--- src/rtl/cal_trim_ctrl.sv ---
// Divider trim calibration controller: binary-search trim against a frequency comparator.
// Optional continuous +/-1 tracking while locked is enabled by defining CAL_TRACK_EN.
module cal_trim_ctrl #(
  parameter int TRIM_WIDTH    = 8,
  parameter int TRIM_INIT     = 128,
  parameter int SETTLE_CYCLES = 16,
  parameter int MAX_ITER      = 64,
  parameter int MEAS_TIMEOUT  = 4096
) (
  input  logic                  clk,
  input  logic                  rst_n,
  input  logic                  start,
  input  logic                  ref_faster,
  input  logic                  div_faster,
  input  logic                  equal,
  output logic [TRIM_WIDTH-1:0] trim_code,
  output logic                  cnt_clear,
  output logic                  busy,
  output logic                  locked,
  output logic                  cal_error,
  output logic [7:0]            iter_count
);

  // state   | meaning
  // IDLE    | waiting for start
  // CLEAR   | one-cycle counter restart pulse
  // SETTLE  | ignore comparator while counters fill
  // MEASURE | wait for a comparator decision (timeout guarded)
  // ADJUST  | apply step to trim, halve step
  // LOCKED  | trim matched; holds (or tracks by +/-1)
  // FAIL    | bound hit, iteration limit or timeout

  localparam int TMR_MAX = (SETTLE_CYCLES > MEAS_TIMEOUT) ? SETTLE_CYCLES : MEAS_TIMEOUT;
  localparam int TMR_W   = $clog2(TMR_MAX + 1);
  localparam logic [TRIM_WIDTH-1:0] TRIM_MAX  = '1;
  localparam logic [TRIM_WIDTH-1:0] TRIM_RST  = TRIM_WIDTH'(TRIM_INIT);
  localparam logic [TRIM_WIDTH-1:0] STEP_RST  = TRIM_WIDTH'(1) << (TRIM_WIDTH - 2);
  localparam logic [TMR_W-1:0]      SETTLE_LD = TMR_W'(SETTLE_CYCLES - 1);
  localparam logic [TMR_W-1:0]      MEAS_LD   = TMR_W'(MEAS_TIMEOUT - 1);
  localparam logic [8:0]            ITER_LIM  = 9'(MAX_ITER);

  typedef enum logic [2:0] {IDLE, CLEAR, SETTLE, MEASURE, ADJUST, LOCKED, FAIL} state_t;

  state_t                state;
  logic [TRIM_WIDTH-1:0] step;
  logic [TMR_W-1:0]      tmr;
  logic                  dir_up;

  logic [TRIM_WIDTH:0]   sum_ext;
  logic [TRIM_WIDTH-1:0] trim_up, trim_dn;
  logic [7:0]            iter_next;
  logic                  at_bound, restart;

  always_comb begin
    sum_ext   = {1'b0, trim_code} + {1'b0, step};
    trim_up   = sum_ext[TRIM_WIDTH] ? TRIM_MAX : sum_ext[TRIM_WIDTH-1:0];
    trim_dn   = (trim_code < step) ? '0 : trim_code - step;
    iter_next = iter_count + 8'd1;
    at_bound  = dir_up ? (trim_code == TRIM_MAX) : (trim_code == '0);
    restart   = start && (state == IDLE || state == LOCKED || state == FAIL);
  end

`ifdef CAL_TRACK_EN
  logic                  trk_meas;
  logic [TRIM_WIDTH-1:0] trk_up, trk_dn;

  always_comb begin
    trk_up = (trim_code == TRIM_MAX) ? trim_code : trim_code + TRIM_WIDTH'(1);
    trk_dn = (trim_code == '0) ? trim_code : trim_code - TRIM_WIDTH'(1);
  end
`endif

  always_ff @(posedge clk or negedge rst_n) begin
    if (!rst_n) begin
      state      <= IDLE;
      trim_code  <= TRIM_RST;
      step       <= STEP_RST;
      tmr        <= '0;
      dir_up     <= 1'b0;
      iter_count <= '0;
      cnt_clear  <= 1'b0;
      busy       <= 1'b0;
      locked     <= 1'b0;
      cal_error  <= 1'b0;
`ifdef CAL_TRACK_EN
      trk_meas   <= 1'b0;
`endif
    end else begin
      cnt_clear <= 1'b0;
      if (restart) begin
        state      <= CLEAR;
        trim_code  <= TRIM_RST;
        step       <= STEP_RST;
        iter_count <= '0;
        locked     <= 1'b0;
        cal_error  <= 1'b0;
        busy       <= 1'b1;
        cnt_clear  <= 1'b1;
      end else begin
        case (state)
          IDLE, FAIL: ;
          CLEAR: begin
            state <= SETTLE;
            tmr   <= SETTLE_LD;
          end
          SETTLE: begin
            if (tmr == '0) begin
              state <= MEASURE;
              tmr   <= MEAS_LD;
            end else begin
              tmr <= tmr - 1'b1;
            end
          end
          MEASURE: begin
            if (equal && !ref_faster && !div_faster) begin
              state  <= LOCKED;
              busy   <= 1'b0;
              locked <= 1'b1;
`ifdef CAL_TRACK_EN
              cnt_clear <= 1'b1;
`endif
            end else if (ref_faster ^ div_faster) begin
              dir_up <= ref_faster;
              state  <= ADJUST;
            end else if (tmr == '0) begin
              state     <= FAIL;
              busy      <= 1'b0;
              cal_error <= 1'b1;
            end else begin
              tmr <= tmr - 1'b1;
            end
          end
          ADJUST: begin
            if (at_bound) begin
              state     <= FAIL;
              busy      <= 1'b0;
              cal_error <= 1'b1;
            end else begin
              trim_code  <= dir_up ? trim_up : trim_dn;
              step       <= (step > TRIM_WIDTH'(1)) ? (step >> 1) : step;
              iter_count <= iter_next;
              if ({1'b0, iter_next} >= ITER_LIM) begin
                state     <= FAIL;
                busy      <= 1'b0;
                cal_error <= 1'b1;
              end else begin
                state     <= CLEAR;
                cnt_clear <= 1'b1;
              end
            end
          end
          LOCKED: begin
`ifdef CAL_TRACK_EN
            // Tracking reuses the settle timer; a pending clear pulse restarts the window.
            if (cnt_clear) begin
              tmr      <= SETTLE_LD;
              trk_meas <= 1'b0;
            end else if (!trk_meas) begin
              if (tmr == '0) trk_meas <= 1'b1;
              else           tmr <= tmr - 1'b1;
            end else if (ref_faster ^ div_faster) begin
              trim_code <= ref_faster ? trk_up : trk_dn;
              cnt_clear <= 1'b1;
            end else if (equal && !ref_faster && !div_faster) begin
              cnt_clear <= 1'b1;
            end
`endif
          end
          default: state <= IDLE;
        endcase
      end
    end
  end

endmodule
--- config.mk ---
export PLATFORM = ihp-sg13g2
export DESIGN_NAME = cal_trim_ctrl
export DESIGN_NICKNAME = d
export VERILOG_FILES = /design/src/rtl/cal_trim_ctrl.sv
export SDC_FILE = /design/constraint.sdc
export NUM_CORES = 1
export LEC_CHECK = 0
export ABC_AREA = 0
export ABC_CLOCK_PERIOD_IN_PS = 4100
export BUFFER_PORTS_ARGS = -buffer_cell sg13g2_buf_2
export CAP_MARGIN = 0
export CELL_PAD_IN_SITES_DETAIL_PLACEMENT = 0
export CELL_PAD_IN_SITES_GLOBAL_PLACEMENT = 2
export CORE_ASPECT_RATIO = 2
export CORE_MARGIN = 25
export CORE_UTILIZATION = 42
export CTS_CLUSTER_DIAMETER = 150
export DETAILED_ROUTE_END_ITERATION = 10
export PLACE_DENSITY = 0.86
export SETUP_SLACK_MARGIN = 0.15
export SYNTH_ARGS = -nofsm -noshare
export SYNTH_HDL_FRONTEND = slang
export SYNTH_SLANG_ARGS = --single-unit
--- constraint.sdc ---
create_clock -name clk -period 4.1 [get_ports clk]
set_input_delay 0.205 -clock clk [delete_from_list [all_inputs] [get_ports clk]]
set_output_delay 0.205 -clock clk [all_outputs]
set_load 0.05 [all_outputs]
# Word level (Yosys, flattened, before mapping)
# Index checks and enable logic that the tools add are counted.
# Widths: inputs -> output; s select.
[classes]
add_sub_neg = 4
n_lt_le_gt_ge = 3
eq_ne = 20
muxes = 48
bitwise_logic = 3
n_reduce_logical = 25
[op_table]
columns = ["op", "n"]
rows = [
  ["$mux 8", 13],
  ["$mux 13", 4],
  ["$pmux 13 s3", 1],
  ["$mux 3", 7],
  ["$mux 1", 20],
  ["$pmux 3 s5", 1],
  ["$logic_not 13->1", 1],
  ["$sub 13x1->13 const B", 1],
  ["$ne 3x3->1 const B", 4],
  ["$ne 4x4->1 const B", 3],
  ["$reduce_and 5->1", 2],
  ["$add 8x8->9", 1],
  ["$eq 3x3->1 const B", 3],
  ["$add 8x1->8 const B", 1],
  ["$eq 8x8->1 const B", 1],
  ["$ge 8x7->1 const B", 1],
  ["$gt 8x1->1 const B", 1],
  ["$logic_not 8->1", 1],
  ["$lt 8x8->1", 1],
  ["$reduce_and 4->1", 2],
  ["$reduce_bool 2->1", 4],
  ["$sub 8x8->8", 1],
  ["$eq 3x2->1 const B", 2],
  ["$ne 2x2->1 const B", 3],
  ["14 further kinds", 24],
]
[totals]
reg_bits = 45
input_bits = 6
output_inout_bits = 20
elab_cells = 113

# Depth between registers and ports, before layout
# Gate-level depths: netlist (run 1).
[depth]
word_depth = 6
depth_mapped = 10
depth_no_buf = 7

# Worst setup path before layout (run 1)
# No wires, ideal clock.
[synth_path]
path_kind = "register to register"
start = "reg trim_code[1]"
end = "reg trim_code[6]"
setup_time_ns = 0.116
t_arrival_ns = 1.482
t_required_ns = 3.984
path_slack_ns = 2.502
path_stages_with_launch = 9
n_path_buf = 1
period_less_slack_ns = 1.598
cell_sequence = "dfrbpq_1 buf_4 a22oi_1 o21ai_1 a221oi_1 nor3_1 mux2_1 a221oi_1 or3_1"
[synth_via]
elab_chain_cells = 6
word_cells_on_any_way = 14
classes_between = "add/sub (2); order compare (1); eq/ne (2); mux (7); reduce/logical (2)"
[synth_lines]
columns = ["item", "line", "text"]
rows = [
  ["start: declaration", "16", "output logic [TRIM_WIDTH-1:0] trim_code,"],
  ["start signal: assignment", "139", "trim_code <= dir_up ? trim_up : trim_dn;"],
  ["$sub 8x8->8 (tied with other cells)", "57", "trim_dn = (trim_code < step) ? '0 : trim_code - step;"],
  ["$mux 8 (on tied branches)", "57, 56", ""],
  ["$mux 8", "139", ""],
  ["$mux 8", "134", "if (at_bound) begin"],
  ["$mux 8", "100", "case (state)"],
  ["$mux 8", "90", "if (restart) begin"],
]
# Several ways; a longest one is shown, not always the timed one. The select of a mux whose other input is x is not followed.
# A chain may end at the register's enable or synchronous reset.

# Worst setup path in the final report (run 1)
[layout_path]
start = "reg trim_code[1]"
end = "reg trim_code[1]"
# The elaborated chain is that of the path after synthesis.

==> summary.txt, run 1 <==
Die
  – Num rows: 43
  – Die W: 132 um
  – N_taps: 0
  – Starting Density: 0.430
  – Die area: 0.0284 mm2
  – Top-Level Pins: 26
  – Core area: 0.0133 mm2
  – Die Y: 215 um

Logic synthesis
  – Xor-xnor portion of the synthesized cell area: 0.0484
  – Area contributors post-synth: dfrbpq_1 38%, o21ai_1 11%, nor2_1 6.7%
  – Post-Syn Nets: 428
  – Yosys reg bits: 44
  – Compound-gate portion of the synthesized area: 0.218
  – Top-count cell post-synth: o21ai_1
  – Synth area leader: dfrbpq_1
  – Syn. warnings: 1
  – Cell Area, Synth: 0.00570 mm2
  – Netlist cell types: 31
  – Largest family of logic cells by synthesized area: simple AND/OR/NAND/NOR gates
  – Post-synthesis simple-gate area fraction: 0.276
  – Sequential area share after synthesis: 0.378
  – Post-synthesis average cell area: 13.5 um2
  – Yosys top cell area share: 0.378
  – Mapped Cells: 422
  – Mux cell area share after synthesis: 0.00955
  – Primary FF master, synth: dfrbpq_1
  – Top post-synthesis cells by count: 67 x o21ai_1, 53 x nor2_1, 44 x dfrbpq_1, 33 x nand2_1, 26 x a21oi_1

Clocking
  – Clk sink count: 44
  – Post-cts sizing count: 0
  – CTS buffer count: 9
  – Setup bufs post-CTS: 0
  – CTS tree: done
  – Clk Latency, worst-skew pair: 0.18 ns
  – Clock transition at path regs: 0.03 ns
  – Root buffer cell: buf_8
  – H-tree depth: 3
  – Clock buffer depth: 2
  – Hold-fix buffers at CTS: 0

Placement
  – Port Buf Inserts: 25
  – HPWL Detailed: 10600 um
  – Gpl congestion: 0.489
  – Placed Cells: 447

Final layout
  – Share of cells above drive strength 1: 0.0891
  – Final net count: 464
  – Final non-filler cell total: 460
  – # diodes: 0
  – Synthesis-to-finish area growth: 7.22%
  – Sequential cell area: 0.00216 mm2
  – Area occupied by multi-input gates: 0.00315 mm2
  – Filler cell count: 871

GRT
  – Largest net degree at the start of global routing: 9
  – GRT Util Overall: 0.0650
  – Vias in the first global route: 2930
  – First-pass GRT wire length: 20300 um
  – Antenna violations before repair: 0
  – Gr ovfl total: 0

Drt
  – Post-DRT Antenna Nets: 0
  – Routed length per instance: 28.6 um
  – Via-to-Cell Ratio: 6.79
  – DRC violations left: 0
  – Via Count: 3124
  – 1st-iter DRT viols: 191
  – Final Routed Wirelength: 13200 um
  – Iteration count of the initial detailed-routing pass: 4

Timing
  – Relative slew slack: 0.756
  – Setup TNS: 0 ns
  – Max-fanout violation count: 0
  – Final hold vios: 0
  – Max Fclk: 508 MHz
  – Final Slew Violations: 0
  – Least-Margin Pin Slew: 0.612 ns
  – Final period utilization: 0.480
  – Final count of negative-setup-slack endpoints: 0
  – Crit path time final: 1.97 ns
  – RSZ-0062 raised after global routing: no
  – Clk_skew: 0.00284 ns

Min path
  – Hold EP: dir_up
  – Hold Path Depth: 3
  – Hold Crit Class: in2reg
  – Hold wc startpoint: ref_faster

Power and ir drop
  – Power per cell area: 321 mW/mm2
  – Leakage power: 460 nW
  – Max IR drop VDD: 2.45 mV

Setup path
  – Crit start category: flip-flop
  – Worst EP required: 4.14 ns
  – Reg2reg start: trim_code[1]
  – R2r worst-path depth: 8
  – Crit-path max FO: 7
  – Flop2flop setup slack: 2.13 ns
  – Worst Setup Path Type: reg2reg
  – RR Endpoint: trim_code[1]
  – Arr. time, crit path: 2.01 ns
  – CP Capture Type: flip-flop

Status
  – Status: finished clean

Flow run
  – Max cap viols: 0
==> flip-flops by register name, indices dropped and copies added (netlist names) <==
signal      cells
step            7
tmr            13
trim_code       8
state           3
busy            1
dir_up          1
locked          1
cal_error       1
iter_count      8
cnt_clear       1
==> worst max path at each step <==
| stage | to | slack [ns] | startpoint | cells past startpoint |
|---|---|---|---|---|
| floorplan | trim_code[6] | 2.50 | trim_code[1] | 8 |
| detailed placement | trim_code[6] | 2.15 | trim_code[1] | 8 |
| global route | trim_code[1] | 1.95 | trim_code[1] | 8 |
| finish | trim_code[1] | 2.13 | trim_code[1] | 8 |
| global placement | trim_code[6] | 2.18 | trim_code[1] | 8 |
| CTS | trim_code[1] | 2.13 | trim_code[1] | 8 |
==> worst max-delay path: stages, from the launching register on <==
cell      delay, ns
dfrbpq_1       0.25
buf_1          0.15
nand2b_1       0.10
a221oi_1       0.51
o21ai_1        0.27
and3_1         0.23
o21ai_1        0.12
a221oi_1       0.09
o21ai_1        0.11
==> where the power goes <==
part | total [W] | switching (W) | internal (W)
Clock | 0.000280 | 0.000116 | 0.000164
Sequential | 0.000834 | 0.0000834 | 0.000750
Combinational | 0.000847 | 0.000564 | 0.000283
Total | 0.00196 | 0.000763 | 0.00120
==> placed cells by master, fill, tap and decap left out, drive strengths merged <==
| cell type | instances |
|---|---|
| mux2 | 3 |
| a21oi | 29 |
| nand3b | 2 |
| inv | 24 |
| nand4 | 6 |
| and4 | 2 |
| nor2 | 53 |
| xor2 | 12 |
| and3 | 3 |
| buf | 67 |
| a22oi | 8 |
| nor4 | 9 |
| and2 | 5 |
| xnor2 | 7 |
| a221oi | 9 |
| or2 | 5 |
| a21o | 11 |
| nor2b | 11 |
| dfrbpq | 44 |
| nand2 | 33 |
| nand3 | 11 |
| nor3 | 23 |
| o21ai | 67 |
| nand2b | 11 |
| or3 | 5 |
==> routing by layer <==
metal   vias to the layer above  wire length, um  global-route usage
Metal1                     1576                -                   -
Metal2                     1420             7670               0.199
Metal3                      128             4160              0.0715
Metal4                        0             1340             0.00690
Metal5                        -                0                   0
==> stage by stage <==
step | hold WS, ns | cell area [um2] | setup slack (ns) | util | power, W
finish | 0.241 | 6110 | 2.13 | 0.461 | 0.00196
global route | 0.237 | 6110 | 1.95 | 0.461 | 0.00209
CTS | 0.230 | 6110 | 2.13 | 0.461 | 0.00197
detailed placement | 0.280 | 5880 | 2.15 | 0.443 | 0.00168
global placement | 0.279 | 5880 | 2.18 | 0.443 | 0.00168
floorplan | 0.266 | 5700 | 2.50 | - | 0.00145
==> cell type report <==
| class | instances | share of cell area |
|---|---|---|
| inverter | 20 | 0.0178 |
| sequential | 44 | 0.353 |
| clock inverter | 4 | 0.00356 |
| clock buffer | 9 | 0.0347 |
| multi-input combinational | 325 | 0.515 |
| timing repair buffer | 58 | 0.0763 |
==> logic make-up after synthesis <==
family | Yosys count
AOI/OAI and AO/OA | 124
and+or+nand+nor | 179
muxes | 3
DFF | 44
xor gates and xnor gates | 19
buffers and inverters | 53
No activity file was read; power rests on OpenSTA's default activity.
==> run 2, diff against run 1 <==
Settings changed: ABC_CLOCK_PERIOD_IN_PS 4100 to 1600, CORE_UTILIZATION 42 to 35, PLACE_DENSITY 0.86 to 0.76.
Clock period 4.1 ns to 1.6 ns, I/O delays scaled along.
==> run 2 against run 1 <==
- first-iteration DRC count increased by 6.3%
- hold slack got worse by 0.14 ns
- global-route usage decreased by 0.29 points
- register-to-register slack got worse by 2.1 ns
- sequential share of layout area decreased by 3.7 points
- critical path type unchanged
==> summary.txt, run 2 (synthesis gave the netlist of run 1 again) <==
Final layout
  – # diodes: 0 (unchanged)
  – Fin util: 0.434 (was 0.461)
  – Final non-filler cell total: 533 (was 460)
  – Max reg flops: 13 (unchanged)
  – Synthesis-to-finish area growth: 21.3% (was 7.22%)
  – Share of cells above drive strength 1: 0.195 (was 0.0891)
  – Most frequent cells in the layout: 84 x buf_1, 67 x o21ai_1, 46 x nor2_1, 41 x buf_2, 33 x nand2_1 (was 67 x o21ai_1, 53 x nor2_1, 44 x dfrbpq_1, 33 x nand2_1, 33 x buf_1)
  – Final net count: 534 (was 464)
  – Register with the highest flop count: tmr (unchanged)
  – Commonest non-fill, non-tap cell in the layout: buf_1 (was o21ai_1)
  – Biggest regs: tmr (13), iter_count (8), trim_code (8) (unchanged)

Min path
  – Hold Crit Class: in2reg (unchanged)
  – Hold Path Depth: 3 (unchanged)

Drt
  – Sum of routed wire segments on Metal2: 8550 um (was 7670 um)
  – Via Count: 3375 (was 3124)
  – Routed length per instance: 27.1 um (was 28.6 um)
  – WL Metal4: 1230 um (was 1340 um)
  – Post-DRT Antenna Nets: 0 (unchanged)
  – DRC violations left: 0 (unchanged)
  – Final Routed Wirelength: 14500 um (was 13200 um)
  – Via-to-Cell Ratio: 6.33 (was 6.79)
  – Metal3 wire len: 4670 um (was 4160 um)
  – 1st-iter DRT viols: 203 (was 191)
  – Iteration count of the initial detailed-routing pass: 4 (unchanged)

Power and ir drop
  – Power per cell area: 783 mW/mm2 (was 321 mW/mm2)
  – Leakage power: 586 nW (was 460 nW)
  – Max IR drop VDD: 6.99 mV (was 2.45 mV)

Timing
  – Final count of negative-setup-slack endpoints: 0 (unchanged)
  – Clk_skew: 0.00397 ns (was 0.00284 ns)
  – Least-Margin Pin Slew: 0.242 ns (was 0.612 ns)
  – Relative slew slack: 0.904 (was 0.756)
  – Max-fanout violation count: 0 (unchanged)
  – Crit path time final: 1.54 ns (was 1.97 ns)
  – Final Slew Violations: 0 (unchanged)
  – Final period utilization: 0.960 (was 0.480)
  – Setup TNS: 0 ns (unchanged)
  – RSZ-0062 raised after global routing: yes (was no)
  – Final hold vios: 0 (unchanged)
  – Hold slack: 0.0969 ns (was 0.241 ns)
  – Max Fclk: 651 MHz (was 508 MHz)

Setup path
  – Worst EP required: 1.63 ns (was 4.14 ns)
  – Worst Setup Path Type: reg2reg (unchanged)
  – Total number of cells along the worst setup path: 11 (was 8)
  – Crit-path max FO: 5 (was 7)
  – R2r worst-path depth: 11 (was 8)
  – CP Capture Type: flip-flop (unchanged)
  – CP delay by family, top: simple AND/OR/NAND/NOR gates (was compound AO/OA/AOI/OAI gates)
  – Arr. time, crit path: 1.57 ns (was 2.01 ns)
  – Crit start category: flip-flop (unchanged)
  – Largest stage delay, worst path: 0.21 ns (was 0.51 ns)
  – Cell breakdown of the critical path: buf_8 > a22oi_1 > buf_2 > nor3_2 > buf_2 > nor3_2 > or3_1 > buf_2 > a21oi_2 > nor3_2 > o21ai_1 (was buf_1 > nand2b_1 > a221oi_1 > o21ai_1 > and3_1 > o21ai_1 > a221oi_1 > o21ai_1)
  – Max stage delay cell, worst path: dfrbpq_2 (was a221oi_1)
  – Crit path buffers/inverters: 4 (was 1)

Die
  – Die Y: 231 um (was 215 um)
  – Core area: 0.0159 mm2 (was 0.0133 mm2)
  – Top-Level Pins: 26 (unchanged)
  – Starting Density: 0.358 (was 0.430)
  – Num rows: 47 (was 43)
  – Die area: 0.0323 mm2 (was 0.0284 mm2)
  – Die W: 140 um (was 132 um)
  – N_taps: 0 (unchanged)

Clocking
  – CTS tree: done (unchanged)
  – Clock buffer depth: 2 (unchanged)
  – Root buffer cell: buf_8 (unchanged)
  – Clk sink count: 44 (unchanged)
  – Hold-fix buffers at CTS: 0 (unchanged)
  – CTS buffer count: 9 (unchanged)
  – Clock transition at path regs: 0.03 ns (about the same)
  – Clk Latency, worst-skew pair: 0.18 ns (about the same)
  – H-tree depth: 3 (unchanged)

GRT
  – GRT Util Overall: 0.0621 (was 0.0650)
  – Gr ovfl total: 0 (unchanged)
  – Largest net degree at the start of global routing: 9 (unchanged)
  – First-pass GRT wire length: 22100 um (was 20300 um)
  – Vias in the first global route: 3290 (was 2930)
  – Antenna violations before repair: 0 (unchanged)

Placement
  – Port Buf Inserts: 25 (unchanged)
  – Gpl congestion: 0.483 (was 0.489)
  – HPWL Detailed: 11200 um (was 10600 um)
  – Placed Cells: 488 (was 447)

Flow run
  – Max cap viols: 0 (unchanged)

Status
  – Status: finished clean (unchanged)
[run 2: layout make-up]
class | count | area (um2)
clock inverters | 4 | 21.8
multi-input cells | 325 | 3310
repair buffers | 128 | 1060
fillers | 1043 | 9030
flip-flops and latches | 44 | 2180
inverters | 20 | 109
clock buffers | 12 | 234
[run 2: worst register-to-register path, stage by stage, from the launching register on]
cell	delay, ns
dfrbpq_2	0.21
buf_8	0.08
a22oi_1	0.08
buf_2	0.10
nor3_2	0.15
buf_2	0.12
nor3_2	0.05
or3_1	0.17
buf_2	0.09
a21oi_2	0.17
nor3_2	0.06
o21ai_1	0.12
[run 2: final timing paths]
path	startpoint	end	slack, ns
max	step[1]	trim_code[0]	0.06
min	ref_faster	dir_up	0.1
max reg2reg	step[1]	trim_code[0]	0.06
min reg2reg	tmr[12]	tmr[12]	0.29
max in group asynchronous	rst_n	step[3]	0.91
min in group asynchronous	rst_n	iter_count[5]	0.16
[run 2: through the flow]
stage	instance area [um2]	setup slack (ns)	power (W)
2_1_floorplan	5740	0.121	0.00375
3_3_place_gp	6230	0.0374	0.00448
3_5_place_dp	6230	0.0262	0.00449
4_1_cts	6690	0.138	0.00533
5_1_grt	6920	-0.0154	0.00577
6_report	6920	0.0642	0.00541
[run 2: power breakdown]
part	total [W]	switching [W]	internal, W
Clock	0.000755	0.000312	0.000442
Sequential	0.00216	0.000219	0.00195
Combinational	0.00250	0.00156	0.000935
[run 2: timing repair]
item,in CTS,in global routing
resized for setup,19,30
setup buffers,18,11
gates cloned,0,0
endpoints found under the setup margin,29,31
pin swaps,13,33
[run 2: layer usage]
layer / GRT usage / share of wire / vias up
Metal5: 0 / 0 / -
Metal4: 0.00953 / 0.085 / 2
Metal3: 0.0695 / 0.32 / 130
Metal2: 0.183 / 0.59 / 1518
Metal1: - / - / 1725
==> run 3, diff against run 2 <==
Settings changed: CORE_UTILIZATION 35 to 27, PLACE_DENSITY 0.76 to 0.6.
==> run 3 against run 2 <==
- worst setup slack better by 0.041 ns
- cell area about the same
- hold slack worse by 0.0023 ns
- sequential power about the same
- critical endpoint is now trim_code[5]
- critical path type unchanged
- global-route usage down 0.64 points
- core utilization down 9.6 points
- flip-flop and latch count unchanged
- sequential share of layout area about the same
- clock-buffer cell count unchanged
==> summary.txt, run 3 (synthesis gave the netlist of run 1 again) <==
Clocking
  – Clock transition at path regs: 0.03 ns (about the same)
  – Clock buffer depth: 2 (unchanged)
  – Clk sink count: 44 (unchanged)
  – Root buffer cell: buf_8 (unchanged)
  – Clk Latency, worst-skew pair: 0.18 ns (about the same)
  – H-tree depth: 3 (unchanged)
  – CTS tree: done (unchanged)
  – CTS buffer count: 9 (unchanged)

Final layout
  – Filler cell count: 1400 (was 1043)
  – Final non-filler cell total: 532 (was 533)
  – Biggest regs: tmr (13), iter_count (8), trim_code (8) (unchanged)
  – Max reg flops: 13 (unchanged)
  – Most frequent cells in the layout: 75 x buf_1, 67 x o21ai_1, 49 x nor2_1, 47 x buf_2, 32 x nand2_1 (was 84 x buf_1, 67 x o21ai_1, 46 x nor2_1, 41 x buf_2, 33 x nand2_1)
  – Final net count: 533 (was 534)
  – Synthesis-to-finish area growth: 21.2% (was 21.3%)
  – Register with the highest flop count: tmr (unchanged)
  – Fin area: 0.00691 mm2 (was 0.00692 mm2)
  – Share of cells above drive strength 1: 0.195 (about the same)
  – # diodes: 0 (unchanged)
  – Commonest non-fill, non-tap cell in the layout: buf_1 (unchanged)

GRT
  – First-pass GRT wire length: 23800 um (was 22100 um)
  – Antenna violations before repair: 0 (unchanged)
  – GRT Util Overall: 0.0557 (was 0.0621)
  – Vias in the first global route: 3314 (was 3290)
  – Gr ovfl total: 0 (unchanged)
  – Largest net degree at the start of global routing: 9 (unchanged)

Flow run
  – Max cap viols: 0 (unchanged)

Placement
  – Pre-CTS WS: -0.0442 ns (was 0.0262 ns)
  – Gpl congestion: 0.479 (was 0.483)
  – Placed Cells: 485 (was 488)
  – Port Buf Inserts: 25 (unchanged)
  – Area after DPL: 0.00622 mm2 (was 0.00623 mm2)
  – HPWL Detailed: 12600 um (was 11200 um)

Setup path
  – Worst Setup Path Type: reg2reg (unchanged)
  – Crit-path max FO: 7 (was 5)
  – R2r worst-path depth: 9 (was 11)
  – Arr. time, crit path: 1.53 ns (was 1.57 ns)
  – Reg2reg start: step[4] (was step[1])
  – Crit start category: flip-flop (unchanged)
  – CP Capture Type: flip-flop (unchanged)
  – Worst EP required: 1.64 ns (was 1.63 ns)
  – Setup crit start: step[4] (was step[1])
  – RR Endpoint: trim_code[5] (was trim_code[0])
  – Worst setup path end: trim_code[5] (was trim_code[0])
  – Flop2flop setup slack: 0.11 ns (was 0.06 ns)

Power and ir drop
  – Power per cell area: 803 mW/mm2 (was 783 mW/mm2)
  – Total Power: 0.00555 W (was 0.00541 W)
  – Max IR drop VDD: 5.69 mV (was 6.99 mV)
  – Leakage power: 871 nW (was 586 nW)

Status
  – Status: finished clean (unchanged)

Die
  – Die W: 153 um (was 140 um)
  – Die area: 0.0390 mm2 (was 0.0323 mm2)
  – Core area: 0.0205 mm2 (was 0.0159 mm2)
  – Die Y: 256 um (was 231 um)
  – Top-Level Pins: 26 (unchanged)
  – Num rows: 53 (was 47)
  – Starting Density: 0.278 (was 0.358)
  – N_taps: 0 (unchanged)

Drt
  – Via Count: 3473 (was 3375)
  – Routed length per instance: 29.7 um (was 27.1 um)
  – Metal3 wire len: 5080 um (was 4670 um)
  – Via-to-Cell Ratio: 6.53 (was 6.33)
  – Final Routed Wirelength: 15800 um (was 14500 um)
  – Iteration count of the initial detailed-routing pass: 4 (unchanged)
  – DRC violations left: 0 (unchanged)
  – Post-DRT Antenna Nets: 0 (unchanged)
  – Top sig layer: Metal4
  – 1st-iter DRT viols: 209 (was 203)
  – Sum of routed wire segments on Metal2: 9540 um (was 8550 um)
  – WL Metal4: 1190 um (was 1230 um)

Timing
  – Max Fclk: 669 MHz (was 651 MHz)
  – Clk_skew: 0.00444 ns (was 0.00397 ns)
  – Worst Setup Slack, final: 0.105 ns (was 0.0642 ns)
  – Least-Margin Pin Slew: 0.254 ns (was 0.242 ns)
  – Final count of negative-setup-slack endpoints: 0 (unchanged)
  – Final period utilization: 0.934 (was 0.960)
  – Final hold vios: 0 (unchanged)
  – Crit path time final: 1.49 ns (was 1.54 ns)
  – Max-fanout violation count: 0 (unchanged)
  – Relative slew slack: 0.899 (was 0.904)
  – Setup TNS: 0 ns (unchanged)
  – Final Slew Violations: 0 (unchanged)
  – RSZ-0062 raised after global routing: yes (unchanged)

Min path
  – Hold Crit Class: in2reg (unchanged)
  – Hold wc startpoint: ref_faster (unchanged)
==> run 3: cell count changes in the layout (fill, tap and decap cells not counted), sizes merged <==
| cell | previous run | this run |
|---|---|---|
| buf | 140 | 139 |
==> run 3: worst max-delay path, stage by stage, from the launching register on <==
cell and delay (ns):
dfrbpq_2 0.20, buf_8 0.09, buf_1 0.08, a21o_1 0.14
a221oi_1 0.18, or3_1 0.18, buf_2 0.10, a21oi_2 0.09
nor3_2 0.17, a22oi_1 0.13
==> run 3: metal layers <==
layer,vias up,GRT usage
Metal1,1722,-
Metal2,1627,0.170
Metal3,124,0.0619
Metal4,0,0.00430
Metal5,-,0
==> run 3: repair_timing <==
action | CTS | global route
resized for setup | 19 | 27
pin swaps | 11 | 29
hold endpoints to repair | 0 | 0
hold buffers | 0 | 0
setup endpoints to repair | 23 | 35
setup buffers | 15 | 16
==> run 3: layout make-up <==
class / count / area (um2) / share of cell area
Clock buffer: 12 / 234 / 0.0339
Clock inverter: 4 / 21.8 / 0.00315
Inverter: 20 / 109 / 0.0157
Multi-Input combinational cell: 325 / 3260 / 0.471
Sequential cell: 44 / 2180 / 0.315
Timing Repair Buffer: 127 / 1110 / 0.161
==> run 3: stage by stage <==
step           utilization  hold WS, ns
3_5_place_dp         0.304        0.282
4_1_cts              0.325       0.0801
6_report             0.337       0.0946
5_1_grt              0.337       0.0954
3_3_place_gp         0.304        0.282
2_1_floorplan            -        0.177
==> run 3: worst min-delay path by stage <==
stage                     cells after the start        end  slack (ns)
after floorplan                               0       busy        0.18
after global placement                        2  cal_error        0.28
after detailed placement                      2  cal_error        0.28
after CTS                                     3     dir_up        0.08
after global routing                          3     dir_up         0.1
final                                         3     dir_up        0.09
==> run 3: power by group <==
part	switching, W	internal [W]
combinational	0.00159	0.00102
clock	0.000326	0.000442
sequential	0.000225	0.00194
